$ cat config.mk
export PLATFORM = ihp-sg13g2
export DESIGN_NAME = uart_rx
export DESIGN_NICKNAME = d
export VERILOG_FILES = /design/src/rtl/uart_rx.sv
export SDC_FILE = /design/constraint.sdc
export NUM_CORES = 1
export LEC_CHECK = 0
export ABC_AREA = 1
export BUFFER_PORTS_ARGS = -buffer_cell sg13g2_buf_2
export CAP_MARGIN = 10
export CORE_MARGIN = 25
export CORE_UTILIZATION = 45
export CTS_CLUSTER_DIAMETER = 40
export DETAILED_ROUTE_END_ITERATION = 8
export GPL_TIMING_DRIVEN = 0
export MAX_ROUTING_LAYER = Metal4
export PLACE_DENSITY = 0.64
export SYNTH_ARGS = -nofsm -noshare
export SYNTH_HDL_FRONTEND = slang
export SYNTH_SLANG_ARGS = --single-unit
$ cat constraint.sdc
create_clock -name clk -period 2 [get_ports clk]
set_input_delay 0.1 -clock clk [delete_from_list [all_inputs] [get_ports clk]]
set_output_delay 0.1 -clock clk [all_outputs]
set_load 0.02 [all_outputs]
$ cat src/rtl/uart_rx.sv
// 8N1 UART receiver: two-flop synchronized input, mid-bit sampling,
// valid/ack output with frame error and overrun pulses.
module uart_rx #(
  parameter int BAUD = 9600,
  parameter int F    = 50000000
) (
  input  logic       clk,
  input  logic       rst,
  input  logic       rx,
  output logic [7:0] data,
  output logic       valid,
  input  logic       ack,
  output logic       frame_err,
  output logic       overrun,
  output logic       busy
);

  localparam int DIV = F / BAUD;
  localparam int CW  = (DIV > 1) ? $clog2(DIV) : 1;
  localparam logic [CW-1:0] HALF = CW'(DIV / 2 - 1);
  localparam logic [CW-1:0] LAST = CW'(DIV - 1);

  typedef enum logic [2:0] {
    IDLE,
    START,
    DATA,
    STOP,
    WAIT_HIGH
  } state_t;

  state_t state, state_n;

  logic          rx_m, rx_s;
  logic [CW-1:0] cnt, cnt_n;
  logic [2:0]    idx, idx_n;
  logic [7:0]    shreg, shreg_n;
  logic [7:0]    data_n;
  logic          valid_n;
  logic          ferr_n;
  logic          ovr_n;

  always_ff @(posedge clk or posedge rst) begin
    if (rst) begin
      rx_m <= 1'b1;
      rx_s <= 1'b1;
    end else begin
      rx_m <= rx;
      rx_s <= rx_m;
    end
  end

  always_ff @(posedge clk or posedge rst) begin
    if (rst) begin
      state     <= IDLE;
      cnt       <= '0;
      idx       <= '0;
      shreg     <= '0;
      data      <= '0;
      valid     <= 1'b0;
      frame_err <= 1'b0;
      overrun   <= 1'b0;
    end else begin
      state     <= state_n;
      cnt       <= cnt_n;
      idx       <= idx_n;
      shreg     <= shreg_n;
      data      <= data_n;
      valid     <= valid_n;
      frame_err <= ferr_n;
      overrun   <= ovr_n;
    end
  end

  always_comb begin
    state_n = state;
    cnt_n   = cnt + 1'b1;
    idx_n   = idx;
    shreg_n = shreg;
    data_n  = data;
    valid_n = valid & ~ack;
    ferr_n  = 1'b0;
    ovr_n   = 1'b0;
    unique case (state)
      IDLE: begin
        cnt_n = '0;
        if (!rx_s) state_n = START;
      end
      START: begin
        if (cnt == HALF) begin
          cnt_n   = '0;
          idx_n   = '0;
          state_n = rx_s ? IDLE : DATA;
        end
      end
      DATA: begin
        if (cnt == LAST) begin
          cnt_n   = '0;
          shreg_n = {rx_s, shreg[7:1]};
          idx_n   = idx + 3'd1;
          if (idx == 3'd7) state_n = STOP;
        end
      end
      STOP: begin
        if (cnt == LAST) begin
          cnt_n = '0;
          if (rx_s) begin
            data_n  = shreg;
            valid_n = 1'b1;
            // an ack in this same cycle frees the slot: no overrun
            ovr_n   = valid & ~ack;
            state_n = IDLE;
          end else begin
            ferr_n  = 1'b1;
            state_n = WAIT_HIGH;
          end
        end
      end
      WAIT_HIGH: begin
        cnt_n = '0;
        if (rx_s) state_n = IDLE;
      end
      default: begin
        cnt_n   = '0;
        state_n = IDLE;
      end
    endcase
  end

  assign busy = (state != IDLE);

endmodule

==> results of run 1 <==
power breakdown:
part	internal [mW]	switching, mW	total [mW]
combinational	0.0666	0.141	0.208
sequential	1.15	0.0324	1.18
clock	0.165	0.171	0.336
total	1.38	0.345	1.73
cell usage after synthesis:
cell type / count / area [um^2]
buf_16: 1 / 45.4
o21ai_1: 20 / 181
nand3_1: 5 / 45.4
mux2_1: 1 / 18.1
nor2b_2: 1 / 12.7
a21oi_1: 8 / 72.6
a22oi_1: 1 / 10.8
nor3_2: 3 / 49.0
xor2_1: 2 / 29.0
nor2b_1: 1 / 9.07
or3_1: 1 / 12.7
nor2_1: 23 / 167
nand2_1: 27 / 196
buf_4: 1 / 14.5
nand3b_1: 1 / 12.7
nand4_1: 6 / 65.3
nand2b_1: 3 / 27.2
nor2_2: 2 / 21.8
nor3_1: 13 / 118
dfrbpq_1: 40 / 1960
inv_1: 36 / 196
nand2_2: 1 / 10.9
buf_8: 1 / 23.6
nor4_1: 3 / 32.7
cells by family after synthesis:
group                  count (synthesis)  share of synthesized area (%)
buffers and inverters                 39                           8.39
flip-flops                            40                           58.8
AO/OA/AOI/OAI                         29                           7.95
XOR/XNOR                               2                          0.871
AND/OR/NAND/NOR                       90                           23.4
multiplexers                           1                          0.545
final timing paths:
path / from / endpoint / slack [ns] / cells after the start
worst max register to register: cnt[0]$_DFF_PP0_ / shreg[5]$_DFFE_PP0P_ / 0.32 / 8
worst min-delay path: rx_m$_DFF_PP1_ / rx_s$_DFF_PP1_ / 0.20 / 0
worst max-delay path: cnt[0]$_DFF_PP0_ / shreg[5]$_DFFE_PP0P_ / 0.32 / 8
max in group asynchronous: rst / rx_m$_DFF_PP1_ / 1.37 / 4
min in group asynchronous: rst / state[1]$_DFFE_PP0P_ / 0.25 / 3
worst min register to register: rx_m$_DFF_PP1_ / rx_s$_DFF_PP1_ / 0.20 / 0
metrics by stage:
stage	hold slack, ns	area (um^2)	setup slack [ns]	utilization, %	std cells
2_1_floorplan	0.151	3330	0.788	-	201
3_3_place_gp	0.185	3470	0.562	48.8	216
3_5_place_dp	0.185	3530	0.357	49.7	225
4_1_cts	0.196	3700	0.326	52.0	236
5_1_grt	0.199	3700	0.0754	52.0	236
6_report	0.195	3700	0.324	52.0	236
routing by layer:
metal	vias to the layer above	global-route usage, %	wire length [um]
Metal1	751	-	-
Metal2	620	10.1	2520
Metal3	10	7.10	2420
Metal4	0	0	71
Metal5	-	-	0
flip-flops by register name, indices dropped and copies added, names as in the netlist:
name	cells
cnt	13
data	8
shreg	8
idx	3
state	3
frame_err	1
overrun	1
rx_m	1
rx_s	1
valid	1
final cells by class:
| class | instances | area [um^2] |
|---|---|---|
| flip-flops and latches | 40 | 1960 |
| repair buffers | 26 | 234 |
| clock buffers | 9 | 131 |
| plain buffers | 3 | 83.5 |
| fillers | 407 | 3410 |
| inverters | 36 | 196 |
| multi-input cells | 122 | 1090 |
==> summary.md, run 1 <==
| Metric | Value |
|---|---|
| Overflow after GRT | 0 |
| Synth unique cells | 24 |
| Most frequent CP cell | nor2_2 |
| Global-route wire length before repair | 8.45 mm |
| #FFs+latches synth | 40 |
| CTS tree | done |
| Worst path cell trace | nand3_1 -> nor2_2 -> nand4_1 -> nor2_2 -> buf_8 -> buf_1 -> nand2_1 -> o21ai_1 |
| Die ar. | around 19000 um^2 |
| Fin. max-slew vios | 0 |
| Fin nets | 242 |
| Vias in the first global route | 1433 |
| Worst-Margin Slew | 0.309 ns |
| DP HPWL | ~3.8 mm |
| Layout area overhead | 10.9% |
| Status | finished clean |
| RSZ-0062 raised after global routing | false |
| Setup TNS | 0 ns |
| Clock tree buffer depth | 2 |
| Post-CTS setup repair buffer count | 0 |
| Via count | 1381 |
| Final hold violations | 0 |
| Final period utilization | 83.8% |
| CTS sink cnt | 40 |
| Pleak | approximately 230 nW |
| Total core area | 7110 um^2 |
| Slew HR | between 80% and 90% |
| Tapcells | 0 |
| CP arrival | 1.77 ns |
| Hold buffer count at CTS | 2 |
| Via density | slightly below 6 |
| Crit path time final | 1.68 ns |
| Max-fanout violation count | 0 |
| Share of layout cells above drive strength 1 | 14.4% |
| Final-report setup violation count | 0 |
| Post-route ant nets | 0 |
| Syn Std Cell Area | ~3300 um^2 |
| Worst EP required | approximately 2.1 ns |
| Setup Skew | 0.00306 ns |
| Clock-pin slew on the worst setup and hold paths | 0.04 ns |
| Initial antenna violation count | 0 |
| Total power | 1.73 mW |
| H-Tree Depth | 3 |
| Critical path fanouts, max | 8 |
| Buffers on Ports | 15 |
| Slowest cell delay on critical path | 0.30 ns |
| Crit-path leading delay family | simple AND/OR/NAND/NOR gates |
| F_max | 0.597 GHz |
| DIE WIDTH | 136 um |
| Worst-skew pair later-pin latency | 0.22 ns |
| Crit Path Class | reg2reg |
| DRC viols | 0 |
| YS warnings | 1 |
| Initial core utilization | 46.9% |
| Worst vdd ir | 5.22 mV |
| Tot GR Track Use | 5.85% |
| Most frequent cells in the layout | dfrbpq_1 (40), inv_1 (36), nand2_1 (27) |
| Violation count after the first detailed-route iteration | 77 |
| TritonRoute pass-1 iters | 3 |
| Crit. End Element | flop |
| Pin count of the biggest net entering global routing | 9 |
| Sequential area share after synthesis | between 50% and 60% |
| Core Rows | 22 |
| Num CTS Buffers | 9 |
| Leading cell type in the layout, fill and taps excluded | dfrbpq_1 |
| Max Cap Viol | 0 |
| Crit start category | flop |
| Slowest cell on crit path | nand4_1 |
| Post-cts sizing count | 0 |
| N_diodes | 0 |
| Mapped Cells | between 200 and 250 |
| Die extent in y | between 100 and 150 um |
| Critical path buffer and inverter count | 2 |
| # IOs | 16 |
| Min-delay worst type | reg2reg |
| DRT Wirelength | 5.01 mm |
| Mapped Nets | 205 |
| Routed WL per cell | 21.2 um |
| Power Density | around 470 nW/um^2 |
| GP Congestion | 0.559 |
| Syn Area/Cell | approximately 17 um^2 |
| Root buffer cell | buf_4 |
No activity file was read; power rests on OpenSTA's default activity.
==> inputs of run 2 (changes only) <==
- clock period: 2 -> 1.7 ns (I/O delays scaled with it)
==> run 2 against run 1 <==
Die area is the same. Combinational power is 18% higher. Critical path depth grew 2. Core utilization rose by 0.56 points. Highest routed layer unchanged.
==> summary.md, run 2 (synthesis results as in run 1) <==
| Metric | Value |
|---|---|
| Via density | 5.88 |
| Post-route ant nets | 0 |
| Power Density | 545 nW/um^2 |
| Worst hold endpoint | rx_s$_DFF_PP1_ |
| Pleak | 225 nW |
| CTS sink cnt | 40 |
| DIE WIDTH | 136 um |
| Status | finished clean |
| Tapcells | 0 |
| Min Hold Slack | 0.195 ns |
| RR Endpoint | shreg[5]$_DFFE_PP0P_ |
| N_diodes | 0 |
| Worst-skew pair later-pin latency | 0.22 ns |
| Crit Path Class | reg2reg |
| Die ar. | 18500 um^2 |
| CTS tree | done |
| Most frequent cells in the layout | dfrbpq_1 (40), inv_1 (36), nand2_1 (27) |
| Via count | 1405 |
| Min-delay worst type | reg2reg |
| Worst EP required | 1.79 ns |
| RSZ-0062 raised after global routing | false |
| Worst-Margin Slew | 0.261 ns |
| Top Registers | cnt: 13 flops, data: 8 flops, shreg: 8 flops |
| Worst R2R Setup Slack | 0.23 ns |
| Crit-path leading delay family | simple AND/OR/NAND/NOR gates |
| DRT Wirelength | 5.08 mm |
| Worst path cell trace | inv_1 -> nor2_1 -> inv_1 -> nor2_2 -> inv_1 -> nor2_2 -> buf_8 -> buf_1 -> nand2_1 -> o21ai_1 |
| Critical path fanouts, max | 8 |
| Initial core utilization | 46.9% |
| Worst vdd ir | 4.23 mV |
| HP Start | rx_m$_DFF_PP1_ |
| DRC viols | 0 |
| F_max | 0.681 GHz |
| Most frequent CP cell | inv_1 |
| Vias in the first global route | between 1000 and 1500 |
| Final period utilization | 86.4% |
| Crit start category | flop |
| Layout area overhead | 12.1% |
| Largest register FFs | 13 |
| Setup Skew | between 0.002 and 0.003 ns |
| Leading cell type in the layout, fill and taps excluded | dfrbpq_1 |
| Biggest register | cnt |
| Total power | roughly 2.0 mW |
| Clock tree buffer depth | 2 |
| Final-report setup violation count | 0 |
| Die extent in y | 136 um |
| Critical path buffer and inverter count | 5 |
| # IOs | 16 |
| Max Cap Viol | 0 |
| Violation count after the first detailed-route iteration | just under 70 |
| TritonRoute pass-1 iters | 4 |
| Slowest cell delay on critical path | 0.21 ns |
| Setup TNS | 0 ns |
| Slowest cell on crit path | dfrbpq_1 |
| Core Rows | 22 |
| Num CTS Buffers | 9 |
| Routed WL per cell | 21.2 um |
| Crit. End Element | flop |
| Max-fanout violation count | 0 |
| Share of layout cells above drive strength 1 | 15.5% |
| Worst setup margin | ~0.23 ns |
| Reg-to-reg critical path startpoint | state[1]$_DFFE_PP0P_ |
| Global-route wire length before repair | 8.45 mm |
| CP arrival | 1.56 ns |
| Buffers on Ports | 15 |
| Total core area | 7110 um^2 |
| Fin nets | ~250 |
| Pin count of the biggest net entering global routing | 9 |
| Crit path time final | about 1.5 ns |
| Slew HR | 89.6% |
| Root buffer cell | buf_4 |
| Worst Reg-to-Reg Cells | 10 |
| H-Tree Depth | 3 |
| Clock-pin slew on the worst setup and hold paths | 0.04 ns |
| Tot GR Track Use | 5.85% |
| Final hold violations | 0 |
| Initial antenna violation count | 0 |
| DP HPWL | approximately 3.8 mm |
| Min-Delay Path Depth | 0 |
| GP Congestion | 0.559 |
| Fin. max-slew vios | 0 |
| Overflow after GRT | 0 |
| Setup WS pre-CTS | 0.0574 ns |
## run 2: worst max path at each step
stage,startpoint,end,slack [ns],depth (start not counted)
finish,state[1]$_DFFE_PP0P_,shreg[5]$_DFFE_PP0P_,0.23,10
global route,state[1]$_DFFE_PP0P_,shreg[5]$_DFFE_PP0P_,0.06,10
CTS,cnt[0]$_DFF_PP0_,shreg[5]$_DFFE_PP0P_,0.03,8
detailed placement,cnt[0]$_DFF_PP0_,shreg[5]$_DFFE_PP0P_,0.06,8
global placement,cnt[0]$_DFF_PP0_,shreg[5]$_DFFE_PP0P_,0.26,7
floorplan,cnt[0]$_DFF_PP0_,data[1]$_DFFE_PP0P_,0.49,8
## run 2: worst reg2reg max path: stages, from the launching register on
cell	delay (ns)
dfrbpq_1	0.21
inv_1	0.07
nor2_1	0.16
inv_1	0.08
nor2_2	0.12
inv_1	0.08
nor2_2	0.17
buf_8	0.13
buf_1	0.16
nand2_1	0.09
o21ai_1	0.05
## run 2: routing by layer
metal	vias up	track usage [%]	routed length, um
Metal1	758	-	-
Metal2	637	10.1	2570
Metal3	10	7.10	2430
Metal4	0	0	72
Metal5	-	-	0
## run 2: area by class of cell
cell class / count / area (um^2)
flip-flops and latches: 40 / 1960
inverters: 36 / 196
repair buffers: 29 / 270
clock buffers: 9 / 131
plain buffers: 3 / 83.5
multi-input cells: 122 / 1100
fillers: 408 / 3370
## run 2: power by group
| part | internal (mW) | switching (mW) | total (mW) |
|---|---|---|---|
| Sequential | 1.35 | 0.0397 | 1.39 |
| Combinational | 0.0791 | 0.167 | 0.246 |
| Clock | 0.194 | 0.202 | 0.396 |
| Total | 1.63 | 0.409 | 2.04 |
## run 2: stage by stage
stage / cell area, um^2 / cells / utilization [%]
2_1_floorplan: 3330 / 201 / -
3_3_place_gp: 3470 / 216 / 48.8
3_5_place_dp: 3530 / 225 / 49.7
4_1_cts: 3700 / 236 / 52.0
5_1_grt: 3740 / 239 / 52.6
6_report: 3740 / 239 / 52.6
## run 2: timing repair
item	CTS	global route
gates resized for setup	0	1
endpoints found under the setup margin	0	13
hold buffers	2	0
endpoints found under the hold margin	3	0
setup buffers	0	3
